===== config.mk =====
export PLATFORM = asap7
export DESIGN_NAME = apb_tcc_multi
export DESIGN_NICKNAME = d
export VERILOG_FILES = /design/src/rtl/apb_tcc_multi.sv
export SDC_FILE = /design/constraint.sdc
export NUM_CORES = 1
export LEC_CHECK = 0
export CAP_MARGIN = 10
export CORE_MARGIN = 3
export CORE_UTILIZATION = 32
export CORNER = BC
export DETAILED_ROUTE_END_ITERATION = 8
export DONT_BUFFER_PORTS = 1
export GPL_ROUTABILITY_DRIVEN = 0
export GPL_TIMING_DRIVEN = 0
export PLACE_DENSITY_LB_ADDON = 0.12
export SLEW_MARGIN = 20
export SYNTH_ARGS = -nofsm -noshare
export SYNTH_HDL_FRONTEND = slang
export SYNTH_SLANG_ARGS = --single-unit

===== constraint.sdc =====
# times in ps, capacitances in fF
create_clock -name clk_i -period 1440 [get_ports clk_i]
set_clock_uncertainty 10 [all_clocks]
set_input_delay 216 -clock clk_i [delete_from_list [all_inputs] [get_ports clk_i]]
set_output_delay 216 -clock clk_i [all_outputs]
set_load 2 [all_outputs]

===== src/rtl/apb_tcc_multi.sv =====
// Multi-channel timer/capture/compare peripheral on APB: one shared prescaled
// up or up/down counter feeding CH_QTY compare/capture channels with PWM outputs.
module apb_tcc_multi #(
  parameter int APB_AW = 32,
  parameter int APB_DW = 32,
  parameter int CNT_W  = 32,
  parameter int PRE_W  = 16,
  parameter int CH_QTY = 4
) (
  input  logic              clk_i,
  input  logic              rst_i,
  input  logic              psel_i,
  input  logic              penable_i,
  input  logic              pwrite_i,
  input  logic [APB_AW-1:0] paddr_i,
  input  logic [APB_DW-1:0] pwdata_i,
  output logic [APB_DW-1:0] prdata_o,
  output logic              pready_o,
  output logic              pslverr_o,
  input  logic              ext_clk_i,
  input  logic [CH_QTY-1:0] cap_i,
  output logic [CH_QTY-1:0] pwm_o,
  output logic              irq_o
);

  localparam int SW = CH_QTY + 1;

  logic              en, updown, oneshot, extclk;
  logic [PRE_W-1:0]  pre, psc;
  logic [CNT_W-1:0]  top, cnt;
  logic              dir;
  logic [SW-1:0]     stat, ien, stat_set;
  logic [CNT_W-1:0]  cmp [CH_QTY];
  logic [CH_QTY-1:0] pwmen, pol, capen;

  logic              ext_p0, ext_p1, ext_p2, ext_rise_p3;
  logic [CH_QTY-1:0] cap_p0, cap_p1, cap_p2, cap_rise_p3;
  logic              tick_p1;

  logic              access, wr, mapped;
  logic [5:0]        idx;
  logic [APB_DW-1:0] rdata;
  logic              wr_ctrl, wr_pre, wr_top, wr_cnt, wr_stat, wr_ien;
  logic [CH_QTY-1:0] wr_cmp, wr_cfg;
  logic              src_tick, cnt_tick, top_hit;
  logic [CH_QTY-1:0] cmp_ev, cap_ev;

  logic unused;
  assign unused = ^{paddr_i[APB_AW-1:8], paddr_i[1:0]};

  assign access    = psel_i & penable_i & ~rst_i;
  assign wr        = access & pwrite_i;
  assign idx       = paddr_i[7:2];
  assign pready_o  = 1'b1;

  assign wr_ctrl = wr & (idx == 6'd0);
  assign wr_pre  = wr & (idx == 6'd1);
  assign wr_top  = wr & (idx == 6'd2);
  assign wr_cnt  = wr & (idx == 6'd3);
  assign wr_stat = wr & (idx == 6'd4);
  assign wr_ien  = wr & (idx == 6'd5);

  always_comb begin
    wr_cmp = '0;
    wr_cfg = '0;
    for (int i = 0; i < CH_QTY; i++) begin
      wr_cmp[i] = wr & (idx == 6'(8 + i));
      wr_cfg[i] = wr & (idx == 6'(16 + i));
    end
  end

  always_comb begin
    rdata  = '0;
    mapped = 1'b1;
    case (idx)
      6'd0: rdata[3:0]       = {extclk, oneshot, updown, en};
      6'd1: rdata[PRE_W-1:0] = pre;
      6'd2: rdata[CNT_W-1:0] = top;
      6'd3: rdata[CNT_W-1:0] = cnt;
      6'd4: rdata[SW-1:0]    = stat;
      6'd5: rdata[SW-1:0]    = ien;
      default: begin
        mapped = 1'b0;
        for (int i = 0; i < CH_QTY; i++) begin
          if (idx == 6'(8 + i)) begin
            mapped           = 1'b1;
            rdata[CNT_W-1:0] = cmp[i];
          end
          if (idx == 6'(16 + i)) begin
            mapped     = 1'b1;
            rdata[2:0] = {capen[i], pol[i], pwmen[i]};
          end
        end
      end
    endcase
  end

  assign prdata_o  = access ? rdata : '0;
  assign pslverr_o = access & ~mapped;

  // A CNT load takes priority over a coincident tick and must not raise events.
  assign src_tick = extclk ? ext_rise_p3 : 1'b1;
  assign cnt_tick = en & src_tick & (psc == pre);
  assign top_hit  = cnt_tick & ~wr_cnt &
                    ((top == '0) | ((cnt == top) & ~(updown & dir)));

  always_comb begin
    cmp_ev = '0;
    cap_ev = '0;
    for (int i = 0; i < CH_QTY; i++) begin
      cmp_ev[i] = tick_p1 & ~capen[i] & (cnt == cmp[i]);
      cap_ev[i] = cap_rise_p3[i] & capen[i];
    end
  end

  assign stat_set = {cmp_ev | cap_ev, top_hit};

  // p0/p1 synchronise, p2 holds the previous level, p3 is the registered rising edge
  always_ff @(posedge clk_i or posedge rst_i) begin
    if (rst_i) begin
      ext_p0      <= 1'b0;
      ext_p1      <= 1'b0;
      ext_p2      <= 1'b0;
      ext_rise_p3 <= 1'b0;
      cap_p0      <= '0;
      cap_p1      <= '0;
      cap_p2      <= '0;
      cap_rise_p3 <= '0;
    end else begin
      ext_p0      <= ext_clk_i;
      ext_p1      <= ext_p0;
      ext_p2      <= ext_p1;
      ext_rise_p3 <= ext_p1 & ~ext_p2;
      cap_p0      <= cap_i;
      cap_p1      <= cap_p0;
      cap_p2      <= cap_p1;
      cap_rise_p3 <= cap_p1 & ~cap_p2;
    end
  end

  always_ff @(posedge clk_i or posedge rst_i) begin
    if (rst_i) begin
      en      <= 1'b0;
      updown  <= 1'b0;
      oneshot <= 1'b0;
      extclk  <= 1'b0;
      pre     <= '0;
      top     <= '0;
      ien     <= '0;
      stat    <= '0;
      irq_o   <= 1'b0;
    end else begin
      if (wr_ctrl) {extclk, oneshot, updown, en} <= pwdata_i[3:0];
      if (top_hit & oneshot) en <= 1'b0;
      if (wr_pre) pre <= pwdata_i[PRE_W-1:0];
      if (wr_top) top <= pwdata_i[CNT_W-1:0];
      if (wr_ien) ien <= pwdata_i[SW-1:0];
      stat  <= (stat & ~(wr_stat ? pwdata_i[SW-1:0] : '0)) | stat_set;
      irq_o <= |(stat & ien);
    end
  end

  always_ff @(posedge clk_i or posedge rst_i) begin
    if (rst_i) begin
      cnt     <= '0;
      psc     <= '0;
      dir     <= 1'b0;
      tick_p1 <= 1'b0;
    end else begin
      if (wr_cnt) begin
        cnt <= pwdata_i[CNT_W-1:0];
        psc <= '0;
      end else begin
        if (!en) psc <= '0;
        else if (src_tick) psc <= (psc == pre) ? '0 : psc + PRE_W'(1);
        if (cnt_tick) begin
          if (top_hit) begin
            if ((top == '0) | ~updown) begin
              cnt <= '0;
              dir <= 1'b0;
            end else begin
              cnt <= top - CNT_W'(1);
              dir <= 1'b1;
            end
          end else if (updown & dir) begin
            if (cnt == '0) begin
              cnt <= CNT_W'(1);
              dir <= 1'b0;
            end else begin
              cnt <= cnt - CNT_W'(1);
              if (cnt == CNT_W'(1)) dir <= 1'b0;
            end
          end else begin
            cnt <= cnt + CNT_W'(1);
          end
        end
      end
      tick_p1 <= cnt_tick & ~wr_cnt;
      if (!updown) dir <= 1'b0;
    end
  end

  // Capture beats a same-cycle software write to CMP
  always_ff @(posedge clk_i or posedge rst_i) begin
    if (rst_i) begin
      for (int i = 0; i < CH_QTY; i++) cmp[i] <= '0;
      pwmen <= '0;
      pol   <= '0;
      capen <= '0;
      pwm_o <= '0;
    end else begin
      for (int i = 0; i < CH_QTY; i++) begin
        if (cap_ev[i]) cmp[i] <= cnt;
        else if (wr_cmp[i]) cmp[i] <= pwdata_i[CNT_W-1:0];
        if (wr_cfg[i]) {capen[i], pol[i], pwmen[i]} <= pwdata_i[2:0];
        pwm_o[i] <= ((cnt < cmp[i]) ^ pol[i]) & pwmen[i];
      end
    end
  end

endmodule


## Word-level counts from Yosys, hierarchy flattened

Index checks and enable logic that the tools add are counted.
Widths: inputs -> output; s select.

- Add/subtract/negate cells: 4
- Multiply operators: 0
- Div/mod/pow operators: 0
- $lt $le $gt $ge: 4
- Eq/ne operators: 25
- Shift-type cells: 0
- Mux-type cells: 53
- Bitwise operators: 65
- Reduce and logical (&&, ||, !) cells: 14

Operator list:

| cell | count |
|---|---|
| $mux 32 | 20 |
| $eq 32x32->1 | 5 |
| $lt 32x32->1 | 4 |
| $logic_not 32->1 | 2 |
| $mux 16 | 4 |
| $sub 32x1->32 const B | 2 |
| $pmux 16 s3 | 1 |
| $pmux 11 s4 | 1 |
| $and 1x1->1 | 42 |
| $add 32x1->32 const B | 1 |
| $eq 32x1->1 const B | 1 |
| $eq 6x4->1 const B | 4 |
| $eq 6x5->1 const B | 4 |
| $pmux 4 s6 | 1 |
| $mux 1 | 20 |
| $add 16x1->16 const B | 1 |
| $eq 16x16->1 | 1 |
| $eq 6x2->1 const B | 2 |
| $eq 6x3->1 const B | 2 |
| $mux 3 | 4 |
| $reduce_bool 2->1 | 6 |
| $and 5x5->5 | 2 |
| $not 1->1 | 10 |
| $eq 6x1->1 const B | 1 |
| 19 further kinds | 24 |

- Register bits after elaboration: 277
- Latch bits: 0
- Bits in writable memories: 0
- Memory bits (read-only): 0
- Input bits: 74
- Output and inout bits: 39
- Word-level logic and storage cells: 203
- Memories: 0

## Longest topological paths before layout

Gate-level depths: netlist (run 1).

- Depth in word-level cells: 12
- Gate-level depth with buffers: 11
- Mapped depth without buffers: 8

## Worst setup path after synthesis (run 1)

No wires, ideal clock.

- Path type: input to output
- From: in paddr_i[5]
- To: out prdata_o[15]
- Data arrival time: 384.1 ps
- Data required time: 1214.0 ps
- Setup slack: 829.9 ps
- Stages: 8
- Path buffers: 2
- Cells stage by stage: INVx1 > OR4x1 > OR3x1 > BUFx2 > BUFx2 > OA222x2 > OA211x2 > AOI211x1

- Cells in the longest elaborated chain, start to end: 8
- Elaborated cells between the ends (all ways): 18
- Classes of those cells: eq/ne: 9; mux: 7; reduce/logical: 2

RTL lines:

| what | RTL line | RTL |
|---|---|---|
| from (decl) | 15 | `input logic [APB_AW-1:0] paddr_i,` |
| $eq 6x4->1 | 85 | `if (idx == 6'(8 + i)) begin` |
| $mux 32 | 85 |  |
| $mux 32 | 75 | `case (idx)` |
| $mux 32 (3 in a row) | 85 |  |
| $pmux 11 s4 (*) | 75 |  |
| $mux 32 (*) | 98 | `assign prdata_o = access ? rdata : '0;` |
| to (decl) | 17 | `output logic [APB_DW-1:0] prdata_o,` |

Every way passes the cells marked *; elsewhere a longest branch is shown, timed or not. The select of a mux whose other input is x is not followed.

## Worst setup path after layout (run 1)

- From: in paddr_i[5]
- To: out prdata_o[7]

The elaborated chain is that of the path after synthesis.

==> results of run 1 <==
## final cells by class
class	count	share of cell area (%)
multi-input cells	1627	53.57
well taps	288	2.417
flip-flops and latches	277	30.22
repair buffers	7	0.6461
inverters	129	1.632
clock buffers	26	2.064
plain buffers	266	5.698
tie cells	278	3.499
clock inverters	7	0.2559
## sequential cells by signal (all words and copies together) (netlist names), 5 cells and up
register  cells
ien           5
stat          5
top          32
psc          16
pre          16
cnt          32
cmp         128
## power breakdown
group	internal, mW	leakage [nW]	total, mW	switching [mW]
logic	0.0874	169	0.189	0.102
registers	0.268	33.1	0.310	0.0418
clock network	0.144	7.64	0.264	0.120
total	0.499	210	0.763	0.263
## cells in the final DEF, fill, tap and decap left out, types with 5 or more instances in the layout
cell type / n
BUFx2: 254
OR4x1: 40
TIEHIx1: 278
AO21x1: 60
AOI211x1: 12
OA222x2: 32
AOI21x1: 155
OAI22x1: 61
AOI22x1: 19
BUFx8: 5
INVx1: 128
MAJx2: 17
OA211x2: 174
DFFASRHQNx1: 277
AO222x2: 14
OR5x1: 14
NOR2x1: 37
OA21x2: 100
OR3x1: 73
NAND3x1: 7
BUFx16f: 23
OR2x2: 43
AO32x1: 7
XOR2x2: 60
XNOR2x2: 85
AND2x2: 75
NAND2x1: 244
OAI21x1: 35
OA22x2: 34
AO221x1: 23
AND5x1: 19
AO21x2: 9
AO22x1: 55
BUFx3: 8
AND4x1: 44
BUFx12: 5
AND3x1: 63
## how the worst max path moves through the flow
stage               startpoint            to  slack, ps  cells after the start
CTS                 paddr_i[5]   prdata_o[7]        777                      8
finish              paddr_i[5]   prdata_o[7]        777                      8
global route        paddr_i[5]   prdata_o[7]        769                      8
floorplan                rst_i     cap_p0[0]        686                      1
global placement         rst_i       cmp[56]        478                      1
detailed placement  paddr_i[5]  prdata_o[15]        778                      8
## worst max-delay path, stage by stage
cell	delay [ps]
INVx1	4
OR4x1	35
OR3x1	24
BUFx2	24
BUFx2	38
OA222x2	33
OA211x2	28
AOI211x1	18
## cells by family (layout without fill, tap and decap cells)
group / after synthesis / count (layout) / synth area share [%]
compound gates: 800 / 800 / 31.30
flops: 277 / 277 / 33.16
simple gates: 665 / 665 / 19.44
buf+inv: 395 / 435 / 8.035
fa+ha+maj: 17 / 17 / 0.7045
other cells: 1 / 278 / 0.01381
xor+xnor: 145 / 145 / 7.344
## synthesized netlist by cell type, types with 8 or more instances
cell type | count | share of area, %
AO221x1 | 23 | 1.1
XNOR2x2 | 85 | 4.3
AOI22x1 | 19 | 0.87
OR5x1 | 14 | 0.52
OR2x2 | 43 | 1.2
AND4x1 | 44 | 1.4
OA211x2 | 174 | 6.4
BUFx3 | 8 | 0.22
NOR2x1 | 37 | 1.0
AND2x2 | 75 | 2.1
OAI21x1 | 35 | 1.3
INVx1 | 129 | 1.8
AO22x1 | 55 | 2.3
AOI211x1 | 12 | 0.66
AND5x1 | 19 | 0.70
AO222x2 | 14 | 0.77
DFFASRHQNx1 | 277 | 33
OA21x2 | 100 | 3.2
AOI21x1 | 155 | 5.7
OR4x1 | 40 | 1.3
AND3x1 | 63 | 1.7
NAND2x1 | 244 | 6.7
BUFx2 | 254 | 5.8
OA22x2 | 34 | 1.6
OR3x1 | 73 | 2.0
AO21x1 | 60 | 1.7
MAJx2 | 17 | 0.70
OA222x2 | 32 | 1.8
OAI22x1 | 61 | 2.8
XOR2x2 | 60 | 3.0
AO21x2 | 9 | 0.29
## layer usage
metal | up-vias | part of all wire (%)
M1 | 8648 | -
M2 | 15810 | 39
M3 | 1941 | 46
M4 | 206 | 12
M5 | 8 | 3.2
M6 | 4 | 0.073
M7 | - | 0.073
## stage by stage
step | instances | setup WS (ps) | utilization [%] | instance area, um2
2_1_floorplan | 2577 | 685.8 | - | 328.8
3_3_place_gp | 2865 | 478.4 | 34.55 | 337.2
3_5_place_dp | 2872 | 777.8 | 34.78 | 339.4
4_1_cts | 2905 | 777.3 | 35.61 | 347.5
5_1_grt | 2905 | 769.3 | 35.61 | 347.5
6_report | 2905 | 776.7 | 35.61 | 347.5
==> flow_metrics.py, run 1 <==
metrics = {
    "routing": {
        "wl_m3_um": 5654,
        "wl_per_cell_um": 4.234,
        "antenna_left": 0,
        "drt_iter0_drc": 664,
        "dr_wl_m4_um": 1422,
        "drcViolationCount": 0,
        "routed_wl_um": 12300,
        "first_pass_iters": 4,
        "vias": 26620,
        "wl_m2_um": 4805,
        "vias_per_cell": 9.163,
    },
    "floorplanning": {
        "die_y_um": 37.46,
        "num_rows": 115,
        "die_x_um": 37.46,
        "ios": 113,
        "initial_core_util_pct": 32.45,
        "coreArea_um2": 975.8,
        "dieArea_um2": 1403,
    },
    "final_layout": {
        "diodes": 0,
        "multi_input_area_um2": 186.2,
        "nFillCells": 4829,
        "nets": 2679,
        "drive_gt1_share_pct": 36.65,
        "seq_area_um2": 105.0,
        "area_growth_syn_to_layout_pct": 9.743,
    },
    "flow_run": {
        "maxCapViolCount": 0,
    },
    "power_and_ir_drop": {
        "p_leak_nw": 210.2,
        "power.density_nw_per_um2": 2196,
        "power_mw": 0.7629,
        "ir_worst_vdd_v": 0.001638,
    },
    "timing": {
        "slew_viol_final": 0,
        "fin_tns_setup_ps": 0,
        "finalHoldViolations": 0,
        "period_needed_ps": 663.3,
        "setup_violations": 0,
        "rsz0062_at_grt": "false",
        "tightest_slew_ps": 127.4,
        "timing.final.crit_share_pct": 46.06,
        "fmax_mhz": 1508,
        "relSlewSlack_pct": 60.18,
        "holdWs_ps": 21.04,
    },
    "critical_path": {
        "rrSetupSlack_ps": 1074,
        "r2r_end": "cnt[31]",
        "cp.required_ps": 1214,
        "crit_path_max_fanout": 10,
        "reg2reg_from": "cnt[12]",
        "end_kind": "output port",
        "critical_path_arrival_ps": 437,
        "cp-start-kind": "input pin",
        "path_class": "in2out",
        "worstRegToRegCells": 11,
    },
    "clock_network": {
        "path_clk_slew_ps": 14,
        "cts-root-buf": "BUFx8",
        "cts_setup_buffers": 0,
        "cts_buffer_depth": 3,
        "htree_levels": 1,
        "cts_made_buffers": 19,
        "cts-resized-gates": 0,
        "clock_sinks": 277,
        "clock_latency_ps": 73,
        "tritoncts": "built",
        "ctsHoldBuffers": 0,
    },
    "synth": {
        "synthesis.area_um2": 316.6,
        "synth_seq_cells": 277,
        "yosysUniqueCellTypes": 43,
        "seq_area_frac_synth_pct": 33.16,
        "synth_top_flop_cell": "DFFASRHQNx1",
        "yosys_warnings": 1,
        "ys_async_sr_fraction_pct": 100.0,
        "syn_inst": 2300,
        "syn_avg_cell_area_um2": 0.1377,
    },
    "run_status": {
        "status": "finished, final reports clean",
    },
    "min_path": {
        "whs_endpoint": "cap_p1[3]",
        "min-delay-start": "cap_p0[3]",
        "min_path_cells": 1,
        "hold_class": "reg2reg",
    },
    "global_route": {
        "grt_use_m4_pct": 4.150,
        "grt_pass1_vias": 21990,
        "grt_max_degree": 48,
        "m3_usage_pct": 19.46,
        "m2_usage_pct": 23.26,
        "grt_usage_pct": 10.02,
        "grt_pass1_wl_um": 16590,
        "grt.overflow.total": 0,
        "grt.busiest_layer": "M2",
    },
    "placement": {
        "port_buffers": 0,
        "post-dp-hpwl_um": 9433,
    },
}
Power figures use the tool's default switching activity.
==> inputs of run 2 (changes only) <==
--- a/config.mk
+++ b/config.mk
@@ -5,6 +5,7 @@
 export SDC_FILE = /design/constraint.sdc
 export NUM_CORES = 1
 export LEC_CHECK = 0
+export ABC_AREA = 1
 export CAP_MARGIN = 10
 export CORE_MARGIN = 3
 export CORE_UTILIZATION = 32
==> constraint.sdc (replaced) <==
# times in ps, capacitances in fF
create_clock -name clk_i -period 687 [get_ports clk_i]
set_clock_uncertainty 10 [all_clocks]
set_input_delay 103.05 -clock clk_i [delete_from_list [all_inputs] [get_ports clk_i]]
set_output_delay 103.05 -clock clk_i [all_outputs]
set_load 2 [all_outputs]
==> run 2 against run 1 <==
- sequential cell count is the same
- worst hold slack lost 11 ps
- area after synthesis grew 9.2%
- total power increased by 150%
- combinational power increased to 3.7 times the previous value
- critical endpoint is now prdata_o[4]
==> flow_metrics.py, run 2 <==
metrics = {
    "timing": {
        "slew_viol_final": 0,
        "fin_tns_setup_ps": 0,
        "holdWs_ps": 9.974,
        "setup_slack_ps": 178.5,
        "timing.final.crit_share_pct": 74.01,
        "finalHoldViolations": 0,
        "relSlewSlack_pct": 29.71,
        "tightest_slew_ps": 224.9,
        "period_needed_ps": 508.5,
        "rsz0062_at_grt": "false",
        "setup_violations": 0,
        "fmax_mhz": 1967,
    },
    "synth": {
        "yosys.area.top_type": "DFFASRHQNx1",
        "synth_top_flop_cell": "DFFASRHQNx1",
        "synthTopCellsByArea": "DFFASRHQNx1 (30%), NOR2x1 (11%), AO21x1 (9.8%)",
        "ys_async_sr_fraction_pct": 100.0,
        "yosys-top-cells-count": "NOR2x1 (444), AO21x1 (388), INVx1 (315)",
        "yosys_warnings": 1,
        "yosys.area.top_type_share_pct": 30.37,
        "synthesis.area_um2": 345.7,
        "syn_avg_cell_area_um2": 0.1230,
        "seq_area_frac_synth_pct": 30.37,
        "syn_inst": 2810,
        "yosys.cell_count.top_type": "NOR2x1",
        "synth_seq_cells": 277,
        "yosysUniqueCellTypes": 43,
    },
    "final_layout": {
        "drive_gt1_share_pct": 19.75,
        "nFillCells": 5385,
        "mostFrequentLayoutCells": "NOR2x1 (444), AO21x1 (388), INVx1 (314), TIEHIx1 (278), DFFASRHQNx1 (277)",
        "final_util_pct": 35.28,
        "final_cells": 3425,
        "diodes": 0,
        "largest_register": "cmp",
        "largest_reg_flops": 128,
        "area_growth_syn_to_layout_pct": 8.553,
        "reg_top3": "cmp x128, cnt x32, top x32",
        "nets": 3186,
        "mostFrequentLayoutCell": "NOR2x1",
    },
    "placement": {
        "place_ws_ps": 190.8,
        "port_buffers": 0,
        "post-place-cells": 3392,
        "post-dp-hpwl_um": 10660,
    },
    "floorplanning": {
        "coreArea_um2": 1064,
        "ios": 113,
        "dieArea_um2": 1511,
        "initial_core_util_pct": 32.50,
        "die_x_um": 38.87,
        "num_rows": 120,
        "die_y_um": 38.87,
    },
    "critical_path": {
        "crit_start": "paddr_i[6]",
        "crit_top_cell": "BUFx2",
        "cp.required_ps": 574,
        "reg2reg_from": "top[3]",
        "path_cells": "NOR2x1, AND3x1, BUFx2, NAND2x1, INVx1, BUFx2, AOI22x1, AND4x1, AOI21x1",
        "path_class": "in2out",
        "end_kind": "output port",
        "cp-start-kind": "input pin",
        "worstRegToRegCells": 12,
        "critical_path_arrival_ps": 395,
        "path_buf_inv": 3,
        "critPathTopFamily": "buffers and inverters",
        "r2r_end": "cnt[25]",
        "slowest_stage": "NAND2x1",
        "max_stage_delay_ps": 58,
        "crit_path_max_fanout": 10,
        "rrSetupSlack_ps": 312,
    },
    "clock_network": {
        "clock_latency_ps": 72,
        "cts-resized-gates": 0,
        "cts_buffer_depth": 3,
        "path_clk_slew_ps": 12,
        "ctsHoldBuffers": 0,
        "cts_made_buffers": 19,
        "cts-root-buf": "BUFx8",
        "cts_setup_buffers": 0,
        "htree_levels": 1,
        "clock_sinks": 277,
        "tritoncts": "built",
    },
    "routing": {
        "drcViolationCount": 0,
        "routed_wl_um": 13510,
        "vias": 28780,
        "drt_iter0_drc": 619,
        "wl_per_cell_um": 3.944,
        "first_pass_iters": 4,
        "antenna_left": 0,
        "vias_per_cell": 8.404,
    },
    "power_and_ir_drop": {
        "p_leak_nw": 219.5,
        "power.density_nw_per_um2": 4997,
        "ir_worst_vdd_v": 0.003101,
    },
    "global_route": {
        "grt.overflow.total": 0,
        "grt_usage_pct": 10.20,
        "grt_pass1_vias": 23520,
        "grt_pass1_wl_um": 18030,
        "grt_max_degree": 67,
    },
    "min_path": {
        "min_path_cells": 0,
        "min-delay-start": "cap_i[3]",
        "whs_endpoint": "cap_p0[3]",
        "hold_class": "in2reg",
    },
    "run_status": {
        "status": "finished, final reports clean",
    },
    "flow_run": {
        "maxCapViolCount": 0,
    },
}
==> run 2: cell count changes after synthesis, sizes merged, moves of 41 or more <==
cell | previous run | this run
OAI21 | 35 | 104
INV | 129 | 315
AND2 | 76 | 121
OA211 | 174 | 7
AO21 | 69 | 388
OR3 | 73 | 1
OA21 | 100 | 44
NOR2 | 37 | 448
NAND3 | 8 | 49
OAI22 | 61 | 18
BUF | 266 | 173
==> run 2: layer usage <==
metal	GRT usage [%]	wire, um	vias up
M1	-	-	9583
M2	23.16	5069	16850
M3	21.10	6544	2168
M4	3.230	1486	181
M5	1.850	407	4
M6	0	0	0
M7	0	0	-
==> run 2: cell type report <==
type                       count  area (um2)  area share (%)
clock buffer                  26       6.794           1.810
sequential                   277       105.0           27.98
tie                          278       12.16           3.240
multi-input combinational   2044       213.8           56.98
timing repair buffer           4       1.283          0.3419
clock inverter                 7      0.5249          0.1399
buffer                       173       13.05           3.477
inverter                     315       13.85           3.691
tap                          301       8.777           2.339
==> run 2: power by group <==
part           internal, mW  leakage, nW  switching, mW  total, mW
sequential            0.549         31.4         0.0928      0.642
clock                 0.280         7.03          0.250      0.531
combinational         0.307          181          0.396      0.702
total                  1.14          220          0.739       1.88
==> run 2: logic make-up (layout without fill, tap and decap cells) <==
logic type | after synthesis | in the layout | share of synthesized area [%]
buffers and inverters | 488 | 525 | 7.760
DFF | 277 | 277 | 30.37
AOI/OAI and AO/OA | 817 | 817 | 25.34
and+or+nand+nor | 1031 | 1031 | 27.85
xor gates and xnor gates | 145 | 145 | 6.727
other | 1 | 278 | 0.01265
adders and majority gates | 51 | 51 | 1.936
==> run 2: worst max-delay path by stage <==
stage	to	slack, ps	cells past startpoint
3_3_place_gp	cnt[14]	-190	9
6_report	prdata_o[4]	179	9
3_5_place_dp	prdata_o[4]	191	9
5_1_grt	prdata_o[4]	178	9
4_1_cts	prdata_o[4]	191	9
2_1_floorplan	cnt[13]	17	9
==> run 2: through the flow <==
| step | instance area [um2] | power, mW |
|---|---|---|
| CTS | 375.3 | 1.873 |
| global placement | 366.6 | 1.347 |
| finish | 375.3 | 1.875 |
| detailed placement | 368.0 | 1.345 |
| global route | 375.3 | 1.927 |
| floorplan | 357.8 | 1.249 |
==> inputs of run 3 (changes only) <==
==> constraint.sdc (replaced) <==
# times in ps, capacitances in fF
create_clock -name clk_i -period 490 [get_ports clk_i]
set_clock_uncertainty 10 [all_clocks]
set_input_delay 73.5 -clock clk_i [delete_from_list [all_inputs] [get_ports clk_i]]
set_output_delay 73.5 -clock clk_i [all_outputs]
set_load 2 [all_outputs]
==> run 3 against run 2 <==
- wire length increased by 1.7%
- largest power group unchanged
- critical path type unchanged
- first-iteration DRC count increased by 6.9%
- total power increased by 41%
==> flow_metrics.py, run 3 (same netlist as run 2, synthesis figures left out) <==
metrics = {
    "run_status": {
        "status": "finished, final reports clean",
    },
    "floorplanning": {
        "die_y_um": 38.87,
        "dieArea_um2": 1511,
        "coreArea_um2": 1064,
        "initial_core_util_pct": 32.50,
        "die_x_um": 38.87,
        "ios": 113,
        "num_rows": 120,
    },
    "critical_path": {
        "path_class": "in2out",
        "cp-start-kind": "input pin",
        "path_cells": "NOR2x1, AND3x1, BUFx2, NAND2x1, INVx1, BUFx2, AOI22x1, AND4x1, AOI21x1",
        "end_kind": "output port",
        "r2r_end": "cnt[23]",
        "rrSetupSlack_ps": 114,
        "crit_top_cell": "BUFx2",
        "cp.required_ps": 407,
        "worstRegToRegCells": 12,
        "crit_path_max_fanout": 10,
        "reg2reg_from": "top[4]",
        "max_stage_delay_ps": 59,
        "critical_path_arrival_ps": 364,
        "slowest_stage": "NAND2x1",
    },
    "global_route": {
        "grt_pass1_wl_um": 18260,
        "grt.overflow.total": 0,
        "grt_pass1_vias": 23990,
        "grt_usage_pct": 10.36,
        "grt_max_degree": 68,
    },
    "timing": {
        "timing.final.crit_share_pct": 91.25,
        "fmax_mhz": 2237,
        "slew_viol_final": 0,
        "rsz0062_at_grt": "false",
        "finalHoldViolations": 0,
        "fin_tns_setup_ps": 0,
        "period_needed_ps": 447.1,
        "relSlewSlack_pct": 27.77,
        "holdWs_ps": 3.164,
        "tightest_slew_ps": 231.1,
        "setup_violations": 0,
    },
    "clock_network": {
        "cts_buffer_depth": 3,
        "clock_latency_ps": 75,
        "cts-root-buf": "BUFx8",
        "cts_made_buffers": 19,
        "path_clk_slew_ps": 19,
        "clock_sinks": 277,
        "tritoncts": "built",
        "htree_levels": 1,
    },
    "routing": {
        "wl_per_cell_um": 3.967,
        "antenna_left": 0,
        "routed_wl_um": 13740,
        "vias_per_cell": 8.394,
        "wl_m2_um": 5032,
        "drt_iter0_drc": 662,
        "dr_wl_m4_um": 1614,
        "first_pass_iters": 6,
        "wl_m3_um": 6603,
        "vias": 29060,
        "drcViolationCount": 0,
    },
    "power_and_ir_drop": {
        "power_mw": 2.652,
        "p_leak_nw": 221.6,
        "ir_worst_vdd_v": 0.005906,
        "power.density_nw_per_um2": 7009,
    },
    "final_layout": {
        "largest_register": "cmp",
        "final_util_pct": 35.57,
        "mostFrequentLayoutCells": "NOR2x1 (444), AO21x1 (388), INVx1 (314), TIEHIx1 (278), DFFASRHQNx1 (277)",
        "final_area_um2": 378.4,
        "nFillCells": 5415,
        "nets": 3224,
        "area_growth_syn_to_layout_pct": 9.464,
        "drive_gt1_share_pct": 20.69,
        "largest_reg_flops": 128,
        "diodes": 0,
        "reg_top3": "cmp x128, cnt x32, top x32",
        "mostFrequentLayoutCell": "NOR2x1",
    },
    "placement": {
        "placed_cell_area_um2": 368.0,
        "post-dp-hpwl_um": 10710,
        "port_buffers": 0,
    },
    "min_path": {
        "hold_class": "in2reg",
        "min-delay-start": "pwdata_i[5]",
        "min_path_cells": 3,
        "whs_endpoint": "cnt[5]",
    },
    "flow_run": {
        "maxCapViolCount": 0,
    },
}
## run 3: cell type report
| type | instances | area (um2) | share of cell area (%) |
|---|---|---|---|
| Timing Repair Buffer | 42 | 4.301 | 1.137 |
| Inverter | 315 | 13.88 | 3.668 |
| Multi-Input combinational cell | 2044 | 213.8 | 56.51 |
| Tap cell | 301 | 8.777 | 2.319 |
| Tie cell | 278 | 12.16 | 3.213 |
| Buffer | 173 | 13.05 | 3.448 |
| Sequential cell | 277 | 105.0 | 27.75 |
| Clock buffer | 27 | 6.984 | 1.846 |
| Clock inverter | 5 | 0.4374 | 0.1156 |
## run 3: layer usage
metal,track usage [%],vias up
M1,-,9659
M2,22.75,17020
M3,21.23,2183
M4,4.066,201
M5,2.266,2
M6,0,0
M7,0,-
## run 3: power breakdown
part | internal [mW] | switching [mW] | total, mW
Clock | 0.404 | 0.351 | 0.756
Sequential | 0.770 | 0.130 | 0.900
Combinational | 0.436 | 0.561 | 0.997
## run 3: how the worst max path moves through the flow
stage                        endpoint       start  cells after the start  slack [ps]
after floorplan               cnt[13]       rst_i                      9          21
after global placement        cnt[13]       rst_i                      9        -109
after detailed placement  prdata_o[4]  paddr_i[6]                      9          55
after CTS                 prdata_o[4]  paddr_i[6]                      9          55
after global routing      prdata_o[4]  paddr_i[6]                      9          41
final                     prdata_o[4]  paddr_i[6]                      9          43
## run 3: repair_timing
item	CTS	global route
setup buffers	0	0
resized for setup	0	0
endpoints found under the hold margin	79	2
hold buffers	35	2
## run 3: per-stage QoR
stage	std cells	setup WS, ps
after global placement	3388	-108.7
final	3462	42.88
after CTS	3459	55.49
after floorplan	3087	20.81
after detailed placement	3392	55.40
after global routing	3462	40.83
## run 3: worst max-delay path, delay by kind of cell
family                 cells  cell delay (ps)
buffers and inverters      3              126
and+or+nand+nor            4              114
AOI/OAI and AO/OA          2               35
